This run uses the ASAP7 PDK with modified .lib files. The gates' delay, capacitance and power values were changed, so the results differ from those of the original ASAP7. The other PDK files (.lef, .gds, wire RC) are unchanged.

`src/rtl/csr_exc_pkg.sv`:
```
// Shared types and constants for the exception/ERTN CSR controller.
// Ecode values follow the LoongArch ESTAT.Ecode assignments used by commit.
package csr_exc_pkg;

  typedef enum logic [1:0] {
    IDLE  = 2'd0,
    FLUSH = 2'd1,
    REDIR = 2'd2
  } exc_state_e;

  localparam int PLV_W = 2;

  localparam logic [5:0] ECODE_INT = 6'h00;
  localparam logic [5:0] ECODE_SYS = 6'h0B;
  localparam logic [5:0] ECODE_BRK = 6'h0C;
  localparam logic [5:0] ECODE_INE = 6'h0D;

endpackage

```
`src/rtl/csr_exc_ctrl_if.sv`:
```
// Commit-event and fetch-redirect bundle between the ROB/fetch side and csr_exc_ctrl.
// master = commit/fetch environment, slave = the exception controller.
interface csr_exc_ctrl_if #(
  parameter int NUM_SRC = 2,
  parameter int PC_W    = 32,
  parameter int ECODE_W = 6
);

  logic [NUM_SRC-1:0]         exc_req;
  logic [NUM_SRC*PC_W-1:0]    exc_pc;
  logic [NUM_SRC*ECODE_W-1:0] exc_ecode;
  logic                       ertn_req;
  logic                       redirect_ready;
  logic                       redirect_valid;
  logic [PC_W-1:0]            redirect_pc;

  modport master (
    output exc_req, exc_pc, exc_ecode, ertn_req, redirect_ready,
    input  redirect_valid, redirect_pc
  );

  modport slave (
    input  exc_req, exc_pc, exc_ecode, ertn_req, redirect_ready,
    output redirect_valid, redirect_pc
  );

endinterface

```
`src/rtl/exc_prio_sel.sv`:
```
// Fixed-priority pick among committing slots: lowest index is oldest and wins.
// Muxes the winning slot's PC and ecode; any_o flags that some slot excepted.
module exc_prio_sel #(
  parameter int NUM_SRC = 2,
  parameter int PC_W    = 32,
  parameter int ECODE_W = 6
) (
  input  logic [NUM_SRC-1:0]         req,
  input  logic [NUM_SRC*PC_W-1:0]    pc,
  input  logic [NUM_SRC*ECODE_W-1:0] ecode,
  output logic [PC_W-1:0]            sel_pc,
  output logic [ECODE_W-1:0]         sel_ecode,
  output logic                       any_o
);

  // Scan from youngest to oldest so the oldest requester overwrites last.
  always_comb begin
    sel_pc    = '0;
    sel_ecode = '0;
    for (int i = NUM_SRC - 1; i >= 0; i--) begin
      if (req[i]) begin
        sel_pc    = pc[i*PC_W +: PC_W];
        sel_ecode = ecode[i*ECODE_W +: ECODE_W];
      end
    end
  end

  assign any_o = |req;

endmodule

```
`src/rtl/csr_exc_ctrl.sv`:
```
// Owns ERA, PRMD, CRMD.PLV/IE and ESTAT.Ecode and sequences exception entry / ERTN
// return for an N-wide commit stage: IDLE -> FLUSH (flush pulse) -> REDIR (fetch handshake).
module csr_exc_ctrl
  import csr_exc_pkg::*;
#(
  parameter int              NUM_SRC = 2,
  parameter int              PC_W    = 32,
  parameter int              ECODE_W = 6,
  parameter logic [PC_W-1:0] ERA_RST = '0
) (
  input  logic               clk,
  input  logic               rst,
  csr_exc_ctrl_if.slave      bus,
  input  logic [PC_W-1:0]    eentry,
  input  logic               csrwr_era_en,
  input  logic               csrwr_prmd_en,
  input  logic               csrwr_crmd_en,
  input  logic [PC_W-1:0]    csrwr_data,
  output logic [PC_W-1:0]    era,
  output logic [PLV_W-1:0]   prmd_pplv,
  output logic               prmd_pie,
  output logic [PLV_W-1:0]   crmd_plv,
  output logic               crmd_ie,
  output logic [ECODE_W-1:0] estat_ecode,
  output logic               flush,
  output logic               busy
);

  exc_state_e         state, state_next;
  logic [PC_W-1:0]    sel_pc;
  logic [ECODE_W-1:0] sel_ecode;
  logic               any_exc;
  logic               take_exc;
  logic               take_ertn;

  exc_prio_sel #(
    .NUM_SRC (NUM_SRC),
    .PC_W    (PC_W),
    .ECODE_W (ECODE_W)
  ) u_prio (
    .req       (bus.exc_req),
    .pc        (bus.exc_pc),
    .ecode     (bus.exc_ecode),
    .sel_pc    (sel_pc),
    .sel_ecode (sel_ecode),
    .any_o     (any_exc)
  );

  // Commit events only start a sequence from IDLE; an ERTN alongside an exception is flushed.
  assign take_exc  = (state == IDLE) && any_exc;
  assign take_ertn = (state == IDLE) && bus.ertn_req && !any_exc;

  always_ff @(posedge clk or posedge rst) begin
    if (rst) state <= IDLE;
    else     state <= state_next;
  end

  always_comb begin
    state_next = state;
    case (state)
      IDLE:    if (take_exc || take_ertn) state_next = FLUSH;
      FLUSH:   state_next = REDIR;
      REDIR:   if (bus.redirect_ready) state_next = IDLE;
      default: state_next = IDLE;
    endcase
  end

  assign flush = (state == FLUSH);
  assign busy  = (state != IDLE);

  // Redirect offer is registered so it lines up exactly with the REDIR state.
  always_ff @(posedge clk or posedge rst) begin
    if (rst) begin
      bus.redirect_valid <= 1'b0;
      bus.redirect_pc    <= '0;
    end else begin
      bus.redirect_valid <= (state_next == REDIR);
      if (take_exc)       bus.redirect_pc <= eentry;
      else if (take_ertn) bus.redirect_pc <= era;
    end
  end

  always_ff @(posedge clk or posedge rst) begin
    if (rst) begin
      era         <= ERA_RST;
      estat_ecode <= '0;
    end else begin
      if (take_exc)          era <= sel_pc;
      else if (csrwr_era_en) era <= csrwr_data;
      if (take_exc)          estat_ecode <= sel_ecode;
    end
  end

  // Hardware capture beats a software write to the same field in the same cycle.
  always_ff @(posedge clk or posedge rst) begin
    if (rst) begin
      prmd_pplv <= '0;
      prmd_pie  <= 1'b0;
      crmd_plv  <= '0;
      crmd_ie   <= 1'b0;
    end else begin
      if (take_exc) begin
        prmd_pplv <= crmd_plv;
        prmd_pie  <= crmd_ie;
      end else if (csrwr_prmd_en) begin
        prmd_pplv <= csrwr_data[1:0];
        prmd_pie  <= csrwr_data[2];
      end
      if (take_exc) begin
        crmd_plv <= '0;
        crmd_ie  <= 1'b0;
      end else if (take_ertn) begin
        crmd_plv <= prmd_pplv;
        crmd_ie  <= prmd_pie;
      end else if (csrwr_crmd_en) begin
        crmd_plv <= csrwr_data[1:0];
        crmd_ie  <= csrwr_data[2];
      end
    end
  end

endmodule

```
`src/flat_wrapper.sv`:
```
// flat-port wrapper written by rule: the top's interface ports become plain ports
module csr_exc_ctrl_flat import csr_exc_pkg::*;
#(
  parameter int              NUM_SRC = 2,
  parameter int              PC_W    = 32,
  parameter int              ECODE_W = 6,
  parameter logic [PC_W-1:0] ERA_RST = '0
)
  (clk, rst, eentry, csrwr_era_en, csrwr_prmd_en, csrwr_crmd_en, csrwr_data, era, prmd_pplv, prmd_pie, crmd_plv, crmd_ie, estat_ecode, flush, busy, bus_exc_req, bus_exc_pc, bus_exc_ecode, bus_ertn_req, bus_redirect_ready, bus_redirect_valid, bus_redirect_pc);
  csr_exc_ctrl_if #(.NUM_SRC(NUM_SRC), .PC_W(PC_W), .ECODE_W(ECODE_W)) bus_i ();
  input  logic clk;
  input  logic rst;
  input  logic [PC_W-1:0] eentry;
  input  logic csrwr_era_en;
  input  logic csrwr_prmd_en;
  input  logic csrwr_crmd_en;
  input  logic [PC_W-1:0] csrwr_data;
  output logic [PC_W-1:0] era;
  output logic [PLV_W-1:0] prmd_pplv;
  output logic prmd_pie;
  output logic [PLV_W-1:0] crmd_plv;
  output logic crmd_ie;
  output logic [ECODE_W-1:0] estat_ecode;
  output logic flush;
  output logic busy;
  input wire logic [$bits(bus_i.exc_req)-1:0] bus_exc_req;
  input wire logic [$bits(bus_i.exc_pc)-1:0] bus_exc_pc;
  input wire logic [$bits(bus_i.exc_ecode)-1:0] bus_exc_ecode;
  input wire logic [$bits(bus_i.ertn_req)-1:0] bus_ertn_req;
  input wire logic [$bits(bus_i.redirect_ready)-1:0] bus_redirect_ready;
  output wire logic [$bits(bus_i.redirect_valid)-1:0] bus_redirect_valid;
  output wire logic [$bits(bus_i.redirect_pc)-1:0] bus_redirect_pc;
  assign bus_i.exc_req = bus_exc_req;
  assign bus_i.exc_pc = bus_exc_pc;
  assign bus_i.exc_ecode = bus_exc_ecode;
  assign bus_i.ertn_req = bus_ertn_req;
  assign bus_i.redirect_ready = bus_redirect_ready;
  assign bus_redirect_valid = bus_i.redirect_valid;
  assign bus_redirect_pc = bus_i.redirect_pc;
  csr_exc_ctrl #(.NUM_SRC(NUM_SRC), .PC_W(PC_W), .ECODE_W(ECODE_W), .ERA_RST(ERA_RST)) u_core (.clk(clk), .rst(rst), .bus(bus_i), .eentry(eentry), .csrwr_era_en(csrwr_era_en), .csrwr_prmd_en(csrwr_prmd_en), .csrwr_crmd_en(csrwr_crmd_en), .csrwr_data(csrwr_data), .era(era), .prmd_pplv(prmd_pplv), .prmd_pie(prmd_pie), .crmd_plv(crmd_plv), .crmd_ie(crmd_ie), .estat_ecode(estat_ecode), .flush(flush), .busy(busy));
endmodule
```
`config.mk`:
```
export PLATFORM = asap7
export DESIGN_NAME = csr_exc_ctrl_flat
export DESIGN_NICKNAME = d
export VERILOG_FILES = /design/src/rtl/csr_exc_pkg.sv /design/src/rtl/csr_exc_ctrl_if.sv /design/src/rtl/exc_prio_sel.sv /design/src/rtl/csr_exc_ctrl.sv /design/src/flat_wrapper.sv
export SDC_FILE = /design/constraint.sdc
export NUM_CORES = 1
export LEC_CHECK = 0
export BUFFER_PORTS_ARGS = -buffer_cell BUFx3_ASAP7_75t_R
export CAP_MARGIN = 20
export CORE_AREA = 1 1 15 13.8
export CORNER = TC
export DETAILED_ROUTE_END_ITERATION = 10
export DIE_AREA = 0 0 16 14.8
export PLACE_DENSITY = 0.71
export SLEW_MARGIN = 40
export SYNTH_ARGS = -nofsm -noshare
export SYNTH_HDL_FRONTEND = slang
export SYNTH_SLANG_ARGS = --single-unit
export TC_NLDM_LIB_FILES = /design/modified/asap7sc7p5t_AO_RVT_TT_nldm_211120.lib /design/modified/asap7sc7p5t_INVBUF_RVT_TT_nldm_220122.lib /design/modified/asap7sc7p5t_OA_RVT_TT_nldm_211120.lib /design/modified/asap7sc7p5t_SIMPLE_RVT_TT_nldm_211120.lib /design/modified/asap7sc7p5t_SEQ_RVT_TT_nldm_220123.lib
```
`constraint.sdc`:
```
# times in ps, capacitances in fF
create_clock -name clk -period 400 [get_ports clk]
set_clock_uncertainty 20 [all_clocks]
set_input_delay 80 -clock clk [delete_from_list [all_inputs] [get_ports clk]]
set_output_delay 80 -clock clk [all_outputs]
set_load 2 [all_outputs]
```
`asap7_excerpts/config.mk`:
```
# Some lines of asap7/config.mk
# A value set with ?= is a default, which the design's own settings replace.
export DONT_USE_CELLS          = *x1p*_ASAP7* *xp*_ASAP7*
export DONT_USE_CELLS          += SDF* ICG*
export MIN_ROUTING_LAYER       ?= M2
export MIN_CLK_ROUTING_LAYER   ?= M4
export MAX_ROUTING_LAYER       ?= M7
```
`asap7_excerpts/tech.lef`:
```
# Some lines of asap7/lef/asap7_tech_1x_201209.lef
LAYER M2
  TYPE ROUTING ;
  DIRECTION HORIZONTAL ;
  WIDTH 0.018 ;
  PITCH 0.045 0.036 ;
END M2
LAYER M3
  TYPE ROUTING ;
  DIRECTION VERTICAL ;
  PITCH 0.036 ;
  WIDTH 0.018 ;
END M3
LAYER M4
  TYPE ROUTING ;
  DIRECTION HORIZONTAL ;
  PITCH 0.048 ;
  WIDTH 0.024 ;
END M4
LAYER M5
  TYPE ROUTING ;
  DIRECTION VERTICAL ;
  PITCH 0.048 ;
  WIDTH 0.024 ;
END M5
LAYER M6
  TYPE ROUTING ;
  DIRECTION HORIZONTAL ;
  PITCH 0.064 ;
  WIDTH 0.032 ;
END M6
LAYER M7
  TYPE ROUTING ;
  DIRECTION VERTICAL ;
  PITCH 0.064 ;
  WIDTH 0.032 ;
  TYPE ROUTING ;
  DIRECTION VERTICAL ;
END M7
# Some lines of asap7/lef/asap7sc7p5t_28_R_1x_220121a.lef
SITE asap7sc7p5t
  CLASS CORE ;
  SIZE 0.054 BY 0.270 ;
END asap7sc7p5t
```
`asap7_excerpts/setRC.tcl`:
```
# Some lines of asap7/setRC.tcl
# Resistance in kohm and capacitance in fF, per um of wire. Final timing uses extracted values instead.
set_layer_rc -layer M2 -resistance 4.62311E-02 -capacitance 1.84542E-01
set_layer_rc -layer M3 -resistance 3.63251E-02 -capacitance 1.53955E-01
set_layer_rc -layer M4 -resistance 2.03083E-02 -capacitance 1.89434E-01
set_layer_rc -layer M5 -resistance 1.93005E-02 -capacitance 1.71593E-01
set_layer_rc -layer M6 -resistance 1.18619E-02 -capacitance 1.76146E-01
set_layer_rc -layer M7 -resistance 1.25311E-02 -capacitance 1.47030E-01
set_wire_rc -signal -resistance 3.23151E-02 -capacitance 1.73323E-01
set_wire_rc -clock -resistance 5.13971E-02 -capacitance 1.44549E-01
```
`asap7_excerpts/modified/cells.lib`:
```
/* Modified .lib (not the original ASAP7 values) */
/* Excerpt of the modified library that the flow read. Cells: for some kinds of gate, the type with
   the most total area after synthesis of the first run. It also covers part of the worst setup path
   after layout of the first run. Some of that path's arcs have their delay table, with only the
   index points near the path's slews and loads. Further tables are examples, with their first few
   index points only. Units and nominal conditions, the same in each file, are given once.
   Everything else is left out. */
/* /design/modified/asap7sc7p5t_AO_RVT_TT_nldm_211120.lib (modified) */
library (asap7sc7p5t_AO_RVT_TT_nldm_211120) {
  delay_model : table_lookup;
  capacitive_load_unit (1,ff);
  leakage_power_unit : "1pW";
  time_unit : "1ps";
  voltage_unit : "1V";
  input_threshold_pct_fall : 50;
  input_threshold_pct_rise : 50;
  nom_voltage : 0.7;
  output_threshold_pct_fall : 50;
  output_threshold_pct_rise : 50;
  slew_lower_threshold_pct_fall : 10;
  slew_lower_threshold_pct_rise : 10;
  slew_upper_threshold_pct_fall : 90;
  slew_upper_threshold_pct_rise : 90;
  lu_table_template (delay_template_7x7_x1) {
    variable_1 : input_net_transition;
    variable_2 : total_output_net_capacitance;
  }
  power_lut_template (power_template_7x7_x1) {
    variable_1 : input_transition_time;
    variable_2 : total_output_net_capacitance;
  }
  cell (AO221x1_ASAP7_75t_R) {
    area : 0.1458;
    leakage_power () {
      value : 52.2315;
    }
    pin (Y) {
      direction : output;
      function : "(A1 * A2) + (B1 * B2) + (C)";
      timing () {
        related_pin : "A1";
        timing_sense : positive_unate;
        timing_type : combinational;
        cell_rise (delay_template_7x7_x1) {
          index_1 ("5, 10, 20");
          index_2 ("0.72, 1.44");
          values ( \
            "21.6816, 24.9038", \
            "22.9016, 26.121", \
            "25.6645, 28.8914" \
          );
        }
      }
      internal_power () {
        related_pin : "C";
        when : "(!A1 * !A2 * !B1 * !B2)";
        rise_power (power_template_7x7_x1) {
          index_1 ("5, 10");
          index_2 ("0.72, 1.44");
          values ( \
            "0.184185, 0.191591", \
            "0.17976, 0.186848" \
          );
        }
      }
    }
    pin (A1) {
      direction : input;
      capacitance : 0.382247;
    }
    pin (A2) {
      direction : input;
      capacitance : 0.354461;
    }
    pin (B1) {
      direction : input;
      capacitance : 0.419447;
    }
    pin (B2) {
      direction : input;
      capacitance : 0.392813;
    }
    pin (C) {
      direction : input;
      capacitance : 0.390143;
    }
  }
}
/* /design/modified/asap7sc7p5t_INVBUF_RVT_TT_nldm_220122.lib (modified) */
library (asap7sc7p5t_INVBUF_RVT_TT_nldm_211120) {
  lu_table_template (delay_template_7x7_x1) {
    variable_1 : input_net_transition;
    variable_2 : total_output_net_capacitance;
  }
  cell (BUFx2_ASAP7_75t_R) {
    area : 0.0729;
    leakage_power () {
      value : 55.9347;
    }
    pin (Y) {
      direction : output;
      function : "A";
    }
    pin (A) {
      direction : input;
      capacitance : 0.443452;
    }
  }
  cell (BUFx3_ASAP7_75t_R) {
    area : 0.08748;
    pin (Y) {
      direction : output;
      function : "A";
      timing () {
        related_pin : "A";
        timing_sense : positive_unate;
        timing_type : combinational;
        cell_rise (delay_template_7x7_x1) {
          index_1 ("5, 10");
          index_2 ("1.44, 2.88");
          values ( \
            "16.7161, 19.3399", \
            "18.6477, 21.2584" \
          );
        }
      }
    }
    pin (A) {
      direction : input;
      capacitance : 0.52256;
    }
  }
  cell (INVx1_ASAP7_75t_R) {
    area : 0.04374;
    leakage_power () {
      value : 23.0215;
    }
    pin (Y) {
      direction : output;
      function : "!A";
    }
    pin (A) {
      direction : input;
      capacitance : 0.607529;
    }
  }
  cell (INVx4_ASAP7_75t_R) {
    area : 0.08748;
    pin (Y) {
      direction : output;
      function : "!A";
      timing () {
        related_pin : "A";
        timing_sense : negative_unate;
        timing_type : combinational;
        cell_rise (delay_template_7x7_x1) {
          index_1 ("10, 20, 40");
          index_2 ("2.88, 5.76, 11.52");
          values ( \
            "8.62262, 11.6417, 17.5601", \
            "11.4758, 15.3981, 21.5914", \
            "15.413, 20.8127, 28.8695" \
          );
        }
      }
    }
    pin (A) {
      direction : input;
      capacitance : 2.28972;
    }
  }
}
/* /design/modified/asap7sc7p5t_OA_RVT_TT_nldm_211120.lib (modified) */
library (asap7sc7p5t_OA_RVT_TT_nldm_211120) {
  lu_table_template (delay_template_7x7_x1) {
    variable_1 : input_net_transition;
    variable_2 : total_output_net_capacitance;
  }
  power_lut_template (power_template_7x7_x1) {
    variable_1 : input_transition_time;
    variable_2 : total_output_net_capacitance;
  }
  cell (OAI22x1_ASAP7_75t_R) {
    area : 0.1458;
    leakage_power () {
      value : 133.717;
    }
    pin (Y) {
      direction : output;
      function : "(!A1 * !A2) + (!B1 * !B2)";
      timing () {
        related_pin : "A1";
        timing_sense : negative_unate;
        timing_type : combinational;
        cell_rise (delay_template_7x7_x1) {
          index_1 ("5, 10, 20");
          index_2 ("0.72, 1.44");
          values ( \
            "11.563, 14.8732", \
            "12.958, 16.278", \
            "15.5149, 19.1382" \
          );
        }
      }
      internal_power () {
        related_pin : "B2";
        when : "(!A1 * A2 * !B1)";
        rise_power (power_template_7x7_x1) {
          index_1 ("5, 10, 20");
          index_2 ("0.72, 1.44");
          values ( \
            "0.467114, 0.468134", \
            "0.459719, 0.459897", \
            "0.45349, 0.455952" \
          );
        }
      }
    }
    pin (A1) {
      direction : input;
      capacitance : 0.792;
    }
    pin (A2) {
      direction : input;
      capacitance : 0.894068;
    }
    pin (B1) {
      direction : input;
      capacitance : 0.724274;
    }
    pin (B2) {
      direction : input;
      capacitance : 0.830125;
    }
  }
}
/* /design/modified/asap7sc7p5t_SIMPLE_RVT_TT_nldm_211120.lib (modified) */
library (asap7sc7p5t_SIMPLE_RVT_TT_nldm_211120) {
  lu_table_template (delay_template_7x7_x1) {
    variable_1 : input_net_transition;
    variable_2 : total_output_net_capacitance;
  }
  cell (AND2x2_ASAP7_75t_R) {
    area : 0.08748;
    leakage_power () {
      value : 85.378;
    }
    pin (Y) {
      direction : output;
      function : "(A * B)";
    }
    pin (A) {
      direction : input;
      capacitance : 0.43016;
    }
    pin (B) {
      direction : input;
      capacitance : 0.468427;
    }
  }
  cell (AND2x4_ASAP7_75t_R) {
    area : 0.1458;
    pin (Y) {
      direction : output;
      function : "(A * B)";
      timing () {
        related_pin : "A";
        timing_sense : positive_unate;
        timing_type : combinational;
        cell_fall (delay_template_7x7_x1) {
          index_1 ("40, 80, 160");
          index_2 ("2.88, 5.76");
          values ( \
            "34.9046, 38.3492", \
            "45.4666, 49.2781", \
            "60.6515, 64.7996" \
          );
        }
      }
    }
    pin (A) {
      direction : input;
      capacitance : 0.91031;
    }
    pin (B) {
      direction : input;
      capacitance : 0.877911;
    }
  }
  cell (NAND2x1_ASAP7_75t_R) {
    area : 0.08748;
    leakage_power () {
      value : 52.9166;
    }
    pin (Y) {
      direction : output;
      function : "(!A) + (!B)";
      timing () {
        related_pin : "A";
        timing_sense : negative_unate;
        timing_type : combinational;
        cell_rise (delay_template_7x7_x1) {
          index_1 ("5, 10, 20");
          index_2 ("0.72, 1.44, 2.88");
          values ( \
            "10.6884, 13.7415, 19.6965", \
            "12.4553, 15.6086, 21.5437", \
            "16.2232, 19.3171, 25.3257" \
          );
        }
      }
    }
    pin (A) {
      direction : input;
      capacitance : 0.722834;
    }
    pin (B) {
      direction : input;
      capacitance : 0.722942;
    }
  }
  cell (NOR2x1_ASAP7_75t_R) {
    area : 0.08748;
    leakage_power () {
      value : 52.5202;
    }
    pin (Y) {
      direction : output;
      function : "(!A * !B)";
      timing () {
        related_pin : "A";
        timing_sense : negative_unate;
        timing_type : combinational;
        cell_rise (delay_template_7x7_x1) {
          index_1 ("5, 10");
          index_2 ("0.72, 1.44, 2.88");
          values ( \
            "11.4902, 14.9637, 21.8065", \
            "13.3517, 16.8526, 23.731" \
          );
        }
      }
    }
    pin (A) {
      direction : input;
      capacitance : 0.761034;
    }
    pin (B) {
      direction : input;
      capacitance : 0.773057;
    }
  }
  cell (OR2x2_ASAP7_75t_R) {
    area : 0.08748;
    leakage_power () {
      value : 108.134;
    }
    pin (Y) {
      direction : output;
      function : "(A) + (B)";
      timing () {
        related_pin : "A";
        timing_sense : positive_unate;
        timing_type : combinational;
        cell_rise (delay_template_7x7_x1) {
          index_1 ("5, 10");
          index_2 ("1.44, 2.88");
          values ( \
            "17.008, 20.1093", \
            "18.6297, 21.7456" \
          );
        }
      }
    }
    pin (A) {
      direction : input;
      capacitance : 0.425642;
    }
    pin (B) {
      direction : input;
      capacitance : 0.437442;
    }
  }
  cell (TIEHIx1_ASAP7_75t_R) {
    area : 0.04374;
    leakage_power () {
      value : 0.341965;
    }
    pin (H) {
      direction : output;
      function : "1";
    }
  }
}
/* /design/modified/asap7sc7p5t_SEQ_RVT_TT_nldm_220123.lib (modified) */
library (asap7sc7p5t_SEQ_RVT_TT_nldm_220123) {
  lu_table_template (delay_template_7x7) {
    variable_1 : input_net_transition;
    variable_2 : total_output_net_capacitance;
  }
  power_lut_template (passive_power_template_7x1) {
    variable_1 : input_transition_time;
  }
  cell (DFFASRHQNx1_ASAP7_75t_R) {
    area : 0.37908;
    leakage_power () {
      value : 115.422;
    }
    pin (QN) {
      direction : output;
      function : "IQN";
      timing () {
        related_pin : "CLK";
        timing_sense : non_unate;
        timing_type : rising_edge;
        cell_fall (delay_template_7x7) {
          index_1 ("20, 40");
          index_2 ("5.76, 11.52, 23.04");
          values ( \
            "79.7361, 99.8439, 135.904", \
            "85.0107, 105.133, 141.165" \
          );
        }
      }
    }
    pin (CLK) {
      direction : input;
      capacitance : 0.421238;
      internal_power () {
        when : "(!D * !RESETN * !SETN * !QN)";
        rise_power (passive_power_template_7x1) {
          index_1 ("5, 10, 20");
          values ( \
            "0.339108, 0.335417, 0.32922" \
          );
        }
      }
    }
    pin (D) {
      direction : input;
      capacitance : 0.511128;
    }
    pin (RESETN) {
      direction : input;
      capacitance : 0.673209;
    }
    pin (SETN) {
      direction : input;
      capacitance : 0.9823;
    }
    ff (IQN,IQNN) {
      clear : "!SETN";
      clocked_on : "CLK";
      next_state : "!D";
      preset : "!RESETN";
    }
  }
}
```
# results with the modified .lib
* Use of the excerpt's cells after synthesis of the first run
** Cells by type
- DFFASRHQNx1 :: count 78, area 29.568 um^2
- OAI22x1 :: count 32, area 4.666 um^2
- AO221x1 :: count 30, area 4.374 um^2
- BUFx2 :: count 59, area 4.301 um^2
- INVx1 :: count 83, area 3.630 um^2
- AND2x2 :: count 33, area 2.887 um^2
- NAND2x1 :: count 6, area 0.525 um^2
- BUFx3 :: count 3, area 0.262 um^2
- OR2x2 :: count 2, area 0.175 um^2
- AND2x4 :: count 1, area 0.146 um^2
- INVx4 :: count 1, area 0.087 um^2
- NOR2x1 :: count 1, area 0.087 um^2
- TIEHIx1 :: count 1, area 0.044 um^2
- other types (17) :: count 136, area 14.813 um^2
- total :: count 466, area 65.566 um^2

* Slew, load and delay along the final worst setup path of the first run
Extracted parasitics: loads include the wires, and delays are computed at the effective capacitance, not at the whole load.
** Start of the path
- Path type :: reg-to-output
- Clock arrival at the launching flip-flop :: 67.3 ps
** Arcs
- DFFASRHQNx1 :: arc CLK to QN, edges rise to fall, input wire delay 0.0 ps, slew at the input 23.7 ps, load capacitance 6.12 fF, cell delay 81.7 ps
- AND2x4 :: arc A to Y, edges fall to fall, input wire delay 0.5 ps, slew at the input 56.3 ps, load capacitance 4.12 fF, cell delay 40.7 ps
- INVx4 :: arc A to Y, edges fall to rise, input wire delay 0.3 ps, slew at the input 14.9 ps, load capacitance 1.26 fF, cell delay 8.1 ps
- BUFx3 :: arc A to Y, edges rise to rise, input wire delay 0.1 ps, slew at the input 7.6 ps, load capacitance 2.59 fF, cell delay 19.7 ps
** End of the path
- Arrival time :: 218.6 ps
- Data required time :: 300.0 ps
- Setup slack :: 81.4 ps

# results with the modified .lib
==> summary.md, run 1 <==
| Metric | Value |
|---|---|
| Final core utilization | 50.11% |
| Final #Nets | 874 |
| Count of cell types in the netlist | 30 |
| HPWL Detailed | 1.446 mm |
| CTS buffer count | 9 |
| Most frequent cells in the layout | BUFx3, INVx1, DFFASRHQNx1, TIEHIx1, AO21x1 |
| Die W | 16 microns |
| Clock latency on the worst-skew pair | 67 ps |
| Global-route wire length before repair | 2.868 mm |
| Avg Vias per Cell | 6.785 |
| Top Ports | 228 |
| Crit path capture type | output pin |
| Synth Flop Type | DFFASRHQNx1 |
| FMAX | 3139 MHz |
| M4 wire len | 256 microns |
| Dpl ws | 81.01 ps |
| Die ar. | 236.8 sq um |
| Fill count | 889 |
| R2R depth | 6 |
| CTS Hold Bufs | 0 |
| Hold WC Path Type | input port to flip-flop |
| Post-CTS Setup Bufs | 0 |
| PD cells | 18250 nW/um^2 |
| Clock Tree Buf Depth | 2 |
| M3 wire length | 823 microns |
| Post-synth top area share | 45.10% |
| Ant diodes | 0 |
| Starting Density | 37.09% |
| Status | finished, final reports clean |
| Wire per inst | 2.266 microns |
| Placed Cells | 808 |
| CP arrival | 219 ps |
| RSZ-0062 raised after global routing | no |
| FF-to-FF Start | u_core.bus.redirect_valid |
| Post-CTS sizing | 0 |
| Post-synthesis sequential area ratio | 45.10% |
| Largest net degree at the start of global routing | 41 |
| Gp weighted congestion | 0.5755 |
| Number of port buffers | 227 |
| CTS tree | done |
| Ys async rst share | 100.0% |
| Antenna-violating nets left | 0 |
| Post-route minimum period | 318.6 ps |
| DRC Markers | 0 |
| Root buf cell | BUFx4 |
| CTS Sinks | 78 |
| # rows | 47 |
| Vias in the first global route | 5533 |
| Share of cells above drive strength 1 | 49.59% |
| Synth Register Bits | 78 |
| Via count | 5591 |
| Initial DRT Pass Iterations | 4 |
| M2 WL | 685 microns |
| Most common cell after layout, fill and taps aside | BUFx3 |
| Max-cap violations | 0 |
| Crit path launch type | flip-flop |
| H-tree levels | 3 |
| GRT Util Overall | 9.627% |
| Final WL | 1.867 mm |
| Min-Delay Path Depth | 2 |
| CP required | 300 ps |
| Area leader, netlist | DFFASRHQNx1 |
| Ys Warns | 1 |
| Non-Filler Instances | 824 |
| Synth top area cells | DFFASRHQNx1, OAI22x1, AO221x1 |
| Worst Slack Setup Final | 81.44 ps |
| Core area | 176.8 sq um |
| Final hold vios | 0 |
| DR iter-0 viols | 140 |
| Clock transition at the registers of the reported paths | 25 ps |
| Synthesized instance count | 466 |
| Die H | 14.80 microns |
| Max_slew headroom | 57.41% |
| Min-Delay Startpoint | eentry[28] |
| Period utilisation layout | 79.64% |
| Hold Crit Endpoint | u_core.bus.redirect_pc[28] |
| Max FO, Critical Path | 10 |
| Worst Max-Slew Pin Slew | 136.3 ps |
| Final Max Tran Viols | 0 |
| Final setup fails | 0 |
| R2r endpoint | u_core.bus.redirect_pc[13] |
| Average cell area after synthesis | 0.1407 sq um |
| Setup TNS | 0 ps |
| Peak supply drop | 0.003311 V |
| Mapped cell area | 65.57 sq um |
| GR Overflow Total | 0 |
| LEAKAGE | 29.26 nW |
| Critical path class | flip-flop to output pin |
| Area Growth Syn to Fin | 35.11% |
| Worst reg-to-reg setup slack | 82 ps |
==> synth_stat cells, types with 2 or more instances <==
| cell | instances |
|---|---|
| NAND2x2 | 2 |
| OA21x2 | 31 |
| OR2x2 | 2 |
| INVx1 | 83 |
| OA22x2 | 2 |
| AO21x2 | 28 |
| BUFx6f | 3 |
| BUFx2 | 59 |
| AO22x1 | 7 |
| OAI22x1 | 32 |
| OR3x1 | 2 |
| BUFx12f | 3 |
| BUFx3 | 3 |
| AO221x1 | 30 |
| AO32x1 | 6 |
| AND2x2 | 33 |
| AOI21x1 | 5 |
| OA211x2 | 5 |
| AOI221x1 | 2 |
| NAND2x1 | 6 |
| DFFASRHQNx1 | 78 |
| AO21x1 | 36 |
==> per-layer routing <==
| layer | global-route usage, % | up-vias | part of all wire [%] |
|---|---|---|---|
| M7 | 0 | - | 0 |
| M5 | 3.852 | 0 | 5.5 |
| M3 | 17.66 | 485 | 44 |
| M2 | 21.65 | 2993 | 37 |
| M6 | 0 | 0 | 0 |
| M4 | 4.257 | 114 | 14 |
| M1 | - | 1999 | - |
==> cells by family (layout without fill, tap and decap cells) <==
family | after synthesis | after routing | share of synthesized area (%)
compound gates | 186 | 186 | 33.49
other cells | 1 | 78 | 0.06671
buf+inv | 153 | 340 | 14.68
flops | 78 | 78 | 45.10
simple gates | 48 | 48 | 6.671
==> critical path, stage by stage, from the launching register on <==
cell and delay (ps):
DFFASRHQNx1 82, AND2x4 41, INVx4 8, BUFx3 20
==> cell type report <==
class | count | area [sq um] | area share [%]
clock inverter | 3 | 0.1895 | 0.2140
inverter | 84 | 3.732 | 4.213
tap | 94 | 2.741 | 3.094
sequential | 78 | 29.57 | 33.38
multi-input combinational | 234 | 26.33 | 29.72
clock buffer | 13 | 1.385 | 1.564
timing repair buffer | 240 | 21.23 | 23.96
tie | 78 | 3.412 | 3.851
==> power by group <==
part           internal, W  leakage, nW  switching (W)
Combinational     0.000556         23.1       0.000320
Sequential        0.000510         5.45      0.0000861
Clock            0.0000736        0.745      0.0000720
Total              0.00114         29.3       0.000478
==> per-stage QoR <==
stage               hold slack (ps)  instance area, sq um  total power, W
floorplan                     33.44                 68.93        0.001261
global placement              38.40                 87.01        0.001472
detailed placement            37.08                 87.01        0.001483
CTS                           3.959                 88.59        0.001625
global route                 0.1202                 88.59        0.001670
finish                        7.614                 88.59        0.001617
==> worst max path at each step <==
stage / startpoint / end / slack (ps) / cells after the start
floorplan: rst / u_core.bus.redirect_pc[0] / 109 / 1
global placement: bus_exc_req[0] / u_core.bus.redirect_pc[13] / 85 / 6
detailed placement: bus_exc_req[0] / u_core.bus.redirect_pc[13] / 81 / 6
CTS: u_core.bus.redirect_valid / busy / 79 / 3
global route: u_core.bus.redirect_valid / busy / 71 / 3
finish: u_core.bus.redirect_valid / busy / 81 / 3
==> sequential cells by signal, summed over array words and instances, names as in the netlist <==
register	cells
u_core.crmd_ie	1
u_core.prmd_pplv	2
u_core.era	32
u_core.prmd_pie	1
u_core.estat_ecode	6
u_core.crmd_plv	2
u_core.bus.redirect_valid	1
u_core.bus.redirect_pc	32
u_core.state	1
Power figures use the tool's default switching activity.
==> inputs of run 2 (changes only) <==
- ABC_AREA: default -> 1
- CORE_AREA: 1 1 15 13.8 -> 1 1 15.7 14.4
- DIE_AREA: 0 0 16 14.8 -> 0 0 16.7 15.4
- PLACE_DENSITY: 0.71 -> 0.7
- clock period: 400 -> 300 ps (I/O delays scaled with it)
# results with the modified .lib
==> run 2 against run 1 <==
Against the previous run: global-route usage down 0.051 points; non-clock buffer count up 118; cell area rose by 21%; sequential power increased by 22%; wire length grew 7.0%; first-iteration DRC count down 59%; core utilization rose by 5.5 points; count of clock-buffer cells in the layout shrank 1; largest cell class is now multi-input gates; area after synthesis rose by 9.9%.
==> summary.md, run 2 <==
| Metric | Value |
|---|---|
| XOR/XNOR share of the synthesized area | 0% (unchanged) |
| Die W | 16.70 microns (+4.4%) |
| Critical path class | flip-flop to output pin |
| Starting Density | 37.21% (+0.12 points) |
| PD cells | 20950 nW/um^2 (+15%) |
| Avg Vias per Cell | 5.985 (-12%) |
| GR Util M4 | 3.387% (-0.87 points) |
| Fill count | 1043 (+17%) |
| Final setup fails | 0 (unchanged) |
| Synthesized instance count | 544 (+17%) |
| CP required | 220 ps (-80 ps) |
| Vias in the first global route | 6162 (+11%) |
| Top Usage Layer GRT | M2 |
| GR Overflow Total | 0 (unchanged) |
| Period utilisation layout | 95.35% |
| Register Area | 29.57 sq um (unchanged) |
| Synth top area cells | DFFASRHQNx1, NAND2x1, AOI22x1 |
| R2R depth | 7 (+1) |
| Final WL | 1.997 mm (+7.0%) |
| Worst Slack Setup Final | 13.96 ps (-67.48 ps) |
| Most common cell after layout, fill and taps aside | BUFx3 |
| Synth Register Bits | 78 (unchanged) |
| Max-cap violations | 0 (unchanged) |
| Clock Tree Buf Depth | 2 (unchanged) |
| Internal power | 0.001486 W (+30%) |
| CTS tree | done |
| Crit-path max cell delay | 69 ps (-13 ps) |
| Via count | 6350 (+14%) |
| Gp weighted congestion | 0.5580 (-3.0%) |
| Average cell area after synthesis | 0.1324 sq um (-5.9%) |
| Combinational share of power | 59.5% (+5.4 points) |
| Min-Delay Path Depth | 4 (+2) |
| Multi-input logic area | 34.95 sq um (+33%) |
| DRC Markers | 0 (unchanged) |
| Post-synthesis sequential area ratio | 41.04% (-4.1 points) |
| M2 WL | 712 microns (+3.9%) |
| Main combinational cell family by area after synthesis | compound AO/OA/AOI/OAI gates |
| Seq pwr share | 32.2% (-4.7 points) |
| Crit path capture type | output pin |
| Final hold vios | 0 (unchanged) |
| M3 Resource Use GR | 18.23% (+0.58 points) |
| Simple-gate share of the synthesized area | 20.18% (+14 points) |
| Status | finished, final reports clean |
| Max_slew headroom | 50.15% (-7.3 points) |
| Ant diodes | 0 (unchanged) |
| Largest net degree at the start of global routing | 79 (+93%) |
| LEAKAGE | 34.01 nW (+16%) |
| Initial DRT Pass Iterations | 4 (unchanged) |
| HPWL Detailed | 1.478 mm (+2.3%) |
| CP arrival | 206 ps (-13 ps) |
| Core area | 193.6 sq um (+9.5%) |
| # rows | 49 (+4.3%) |
| H-tree levels | 3 (unchanged) |
| Switch Pwr | 0.0007691 W (+61%) |
| DR iter-0 viols | 57 (-59%) |
| Wire per inst | 1.882 microns (-17%) |
| M2 usage | 20.87% (-0.79 points) |
| Root buf cell | BUFx4 |
| CTS buffer count | 9 (unchanged) |
| Dpl ws | 19.53 ps (-61.48 ps) |
| Area Growth Syn to Fin | 49.40% |
| Final #Nets | 1107 (+27%) |
| FMAX | 3496 MHz |
| Area leader, netlist | DFFASRHQNx1 |
| Global-route wire length before repair | 3.132 mm (+9.2%) |
| CTS Sinks | 78 (unchanged) |
| Hold WC Path Type | input port to flip-flop |
| Clock transition at the registers of the reported paths | 26 ps (about the same) |
| RSZ-0062 raised after global routing | no |
| Setup TNS | 0 ps (unchanged) |
| Sw Ratio | 34.10% (+4.6 points) |
| GRT Util Overall | 9.577% (-0.051 points) |
| Antenna-violating nets left | 0 (unchanged) |
| Post-route minimum period | 286.0 ps |
| M3 wire length | 919 microns (+12%) |
| Compound-Gate Fraction of Synth Area | 28.33% (-5.2 points) |
| Post-synthesis adder-cell area fraction | 0% (unchanged) |
| Count leader, synth | NAND2x1 |
| Share of cells above drive strength 1 | 39.46% (-10 points) |
| Clock latency on the worst-skew pair | 68 ps (about the same) |
| M4 wire len | 223 microns (-13%) |
| Count of cell types in the netlist | 16 (-47%) |
| Worst Max-Slew Pin Slew | 159.5 ps (+23.25 ps) |
| Die H | 15.40 microns (+4.1%) |
| Critical-path cell list | INVx1, NOR2x1, BUFx3 |
| Most frequent cells in the layout | BUFx3, NAND2x1, INVx1 |
| Post-synth top area share | 41.04% (-4.1 points) |
| Mapped cell area | 72.04 sq um (+9.9%) |
| Post-CTS sizing | 0 (unchanged) |
| Top Ports | 228 (unchanged) |
| Die ar. | 257.2 sq um (+8.6%) |
| Peak supply drop | 0.005748 V (+74%) |
| Top cells by count, synth | NAND2x1, INVx1, DFFASRHQNx1 |
| Synth Flop Type | DFFASRHQNx1 |
| Ys async rst share | 100.0% (unchanged) |
| Max FO, Critical Path | 3 (-7) |
| Crit path launch type | flip-flop |
| Ys Warns | 1 (unchanged) |
| Number of port buffers | 227 (unchanged) |
| Final Max Tran Viols | 0 (unchanged) |
| Clock network power share | 8.2% (-0.8 points) |
| Top flop regs | u_core.bus.redirect_pc x32, u_core.era x32, u_core.estat_ecode x6 |
| CP max-delay cell | DFFASRHQNx1 |
[run 2: changes by cell type in the layout (fill, tap and decap cells not counted), sizes merged, moves of 32 or more]
cell	change
AND2	-34
AO21	-51
AOI21	+33
AOI22	+35
BUF	+117
INV	+34
NAND2	+132
OAI22	-32
[run 2: kinds of logic after synthesis]
family          Yosys count
compound gates          154
buf+inv                 149
flops                    78
other cells               1
simple gates            162
[run 2: repair_timing]
action | 4_1_cts | 5_1_grt
setup endpoints to repair | 0 | 1
hold buffers | 105 | 7
hold endpoints to repair | 77 | 6
setup buffers | 0 | 1
[run 2: area by class of cell]
class | count | share of cell area (%)
tie | 78 | 3.170
multi-input combinational | 316 | 32.47
sequential | 78 | 27.47
clock buffer | 12 | 1.097
timing repair buffer | 358 | 28.12
inverter | 117 | 4.768
clock inverter | 4 | 0.2438
tap | 98 | 2.655
[run 2: final timing paths]
path / start / end / slack (ps)
hold reg to reg: u_core.era[1] / u_core.era[1] / 33
setup reg to reg: u_core.state[0] / u_core.era[25] / 17
min in group asynchronous: rst / u_core.bus.redirect_pc[12] / 5
setup / recovery: u_core.bus.redirect_valid / flush / 14
hold / removal: eentry[14] / u_core.bus.redirect_pc[14] / 5
max in group asynchronous: rst / u_core.era[30] / 203
[run 2: worst max-delay path: cells and delay by family (launching register included)]
family,cells,cell delay (ps)
flip-flops,1,69
buffers and inverters,2,51
AND/OR/NAND/NOR,1,18
[run 2: metrics by stage]
stage | power, W | util, % | std cells | hold slack, ps | cell area [sq um]
2_1_floorplan | 0.001555 | - | 621 | 29.47 | 75.41
3_3_place_gp | 0.001979 | 50.58 | 932 | 31.83 | 97.93
3_5_place_dp | 0.001988 | 50.58 | 932 | 33.00 | 97.93
4_1_cts | 0.002263 | 55.28 | 1053 | 0.005003 | 107.0
5_1_grt | 0.002345 | 55.59 | 1061 | 0.2536 | 107.6
6_report | 0.002255 | 55.59 | 1061 | 4.585 | 107.6
[run 2: per-layer routing]
layer	up-vias	share of wire (%)
M1	2461	-
M2	3287	36
M3	467	46
M4	131	11
M5	2	7.1
M6	2	0
M7	-	0
[run 2: power groups by stage]
stage | logic [W] | registers, W | clock network [W]
global placement | 0.00124 | 0.000737 | 0
CTS | 0.00135 | 0.000727 | 0.000189
finish | 0.00134 | 0.000727 | 0.000186
detailed placement | 0.00125 | 0.000739 | 0
global route | 0.00141 | 0.000733 | 0.000198
floorplan | 0.000821 | 0.000734 | 0
==> inputs of run 3 (changes only) <==
--- a/config.mk
+++ b/config.mk
@@ -12,2 +12,3 @@
 export CORNER = TC
+export CTS_BUF_LIST = BUFx4_ASAP7_75t_R BUFx8_ASAP7_75t_R
 export DETAILED_ROUTE_END_ITERATION = 10
--- a/constraint.sdc
+++ b/constraint.sdc
@@ -5,2 +5,2 @@
 set_output_delay 60 -clock clk [all_outputs]
-set_load 2 [all_outputs]
+set_load 0.5 [all_outputs]
# results with the modified .lib
==> run 3 against run 2 <==
Against the previous run: first-iteration DRC count rose by 12%; wire length increased by 0.35%; sequential cell count unchanged.
==> summary.md, run 3 (synthesis results as in run 2) <==
| Metric | Value |
|---|---|
| Status | finished, final reports clean |
| Initial DRT Pass Iterations | 4 (unchanged) |
| Final setup fails | 0 (unchanged) |
| FMAX | 3491 MHz (-0.15%) |
| Antenna-violating nets left | 0 (unchanged) |
| Peak supply drop | 0.005559 V (-3.3%) |
| Max FO, Critical Path | 3 (unchanged) |
| Core area | 193.6 sq um (unchanged) |
| Global-route wire length before repair | 3.140 mm (+0.26%) |
| Gp weighted congestion | 0.5580 (unchanged) |
| Period utilisation layout | 95.49% (+0.14 points) |
| Max-cap violations | 0 (unchanged) |
| GR Util M4 | 3.387% (unchanged) |
| Die ar. | 257.2 sq um (unchanged) |
| Final hold vios | 0 (unchanged) |
| Wire per inst | 1.892 microns (+0.54%) |
| Hold WC Path Type | input port to flip-flop |
| Share of cells above drive strength 1 | 39.33% (-0.13 points) |
| Worst Max-Slew Pin Slew | 156.2 ps (-3.302 ps) |
| Largest net degree at the start of global routing | 79 (unchanged) |
| # rows | 49 (unchanged) |
| Max_slew headroom | 51.18% (+1.0 points) |
| Most common cell after layout, fill and taps aside | BUFx3 |
| Fill count | 1042 (-0.096%) |
| Clock latency on the worst-skew pair | 68 ps (about the same) |
| RSZ-0062 raised after global routing | no |
| CTS buffer count | 9 (unchanged) |
| M2 usage | 20.85% (about the same) |
| Top Ports | 228 (unchanged) |
| M3 Resource Use GR | 18.34% (+0.10 points) |
| Avg Vias per Cell | 6.014 (+0.49%) |
| Power Total | 0.002168 W (-3.9%) |
| Post-route minimum period | 286.5 ps (+0.4175 ps) |
| CP required | 220 ps (about the same) |
| DR iter-0 viols | 64 (+12%) |
| Number of port buffers | 227 (unchanged) |
| Die H | 15.40 microns (unchanged) |
| Final WL | 2.004 mm (+0.35%) |
| CTS tree | done |
| GRT Util Overall | 9.604% (+0.027 points) |
| WHS | 4.889 ps (+0.3037 ps) |
| CP arrival | 206 ps (about the same) |
| CTS Sinks | 78 (unchanged) |
| Final #Nets | 1105 (-0.18%) |
| Crit path capture type | output pin |
| Clock transition at the registers of the reported paths | 25 ps (about the same) |
| Most frequent cells in the layout | BUFx3, NAND2x1, INVx1 |
| PD cells | 20150 nW/um^2 (-3.8%) |
| Post-CTS Setup Bufs | 0 (unchanged) |
| Root buf cell | BUFx4 |
| Multi-input logic area | 34.95 sq um (unchanged) |
| Vias in the first global route | 6178 (+0.26%) |
| Post-CTS sizing | 0 (unchanged) |
| H-tree levels | 3 (unchanged) |
| HPWL Detailed | 1.478 mm (unchanged) |
| DRC Markers | 0 (unchanged) |
| Setup TNS | 0 ps (unchanged) |
| LEAKAGE | 34.02 nW (about the same) |
| Ant diodes | 0 (unchanged) |
| Via count | 6369 (+0.30%) |
| GR Overflow Total | 0 (unchanged) |
| Crit path launch type | flip-flop |
| Starting Density | 37.21% (unchanged) |
| Critical path class | flip-flop to output pin |
| Register Area | 29.57 sq um (unchanged) |
| Clock Tree Buf Depth | 2 (unchanged) |
| Area Growth Syn to Fin | 49.34% (about the same) |
| Final Max Tran Viols | 0 (unchanged) |
| Die W | 16.70 microns (unchanged) |
| Top Usage Layer GRT | M2 |
| Top flop regs | u_core.bus.redirect_pc x32, u_core.era x32, u_core.estat_ecode x6 |
| CTS Hold Bufs | 105 (unchanged) |
==> run 3: changes by cell type in the layout (fill, tap and decap cells not counted), sizes merged <==
cell	delta
BUF	-2
==> run 3: where the power goes <==
part           internal [W]  switching, W
combinational      0.000721      0.000523
sequential         0.000672     0.0000551
clock             0.0000982     0.0000994
total               0.00149      0.000677
==> run 3: cell type report <==
cell class | count | share of cell area, %
Multi-Input combinational cell | 316 | 32.48
Timing Repair Buffer | 356 | 27.98
Sequential cell | 78 | 27.48
Inverter | 117 | 4.770
Tie cell | 78 | 3.171
Tap cell | 98 | 2.656
Clock buffer | 12 | 1.206
Clock inverter | 4 | 0.2439
==> run 3: worst max-delay path, cell delays in order (launching register included) <==
cell         delay (ps)
DFFASRHQNx1          70
INVx1                24
NOR2x1               19
BUFx3                25
==> run 3: worst paths after layout <==
check                                          start                          to  slack [ps]  cells past startpoint
setup / recovery           u_core.bus.redirect_valid                       flush          14                      3
hold / removal                            eentry[14]  u_core.bus.redirect_pc[14]           5                      4
setup reg to reg                     u_core.state[0]              u_core.era[19]          17                      7
hold reg to reg                        u_core.era[1]               u_core.era[1]          33                      1
max in group asynchronous                        rst              u_core.era[30]         204                      3
min in group asynchronous                        rst  u_core.bus.redirect_pc[12]           6                      3
==> run 3: stage by stage <==
stage                     utilization, %  setup slack (ps)  cell area (sq um)  cells
final                              55.57             13.54              107.6   1059
after global routing               55.57             2.169              107.6   1059
after CTS                          55.34             11.52              107.1   1053
after detailed placement           50.58             19.53              97.93    932
after global placement             50.58             21.24              97.93    932
after floorplan                        -             28.77              75.41    621
==> run 3: routing by layer <==
layer | share of wire, % | vias to the layer above | wire (microns)
M5 | 7.3 | 2 | 147
M3 | 46 | 459 | 922
M6 | 0 | 2 | 0
M2 | 35 | 3318 | 710
M7 | 0 | - | 0
M1 | - | 2457 | -
M4 | 11 | 131 | 223
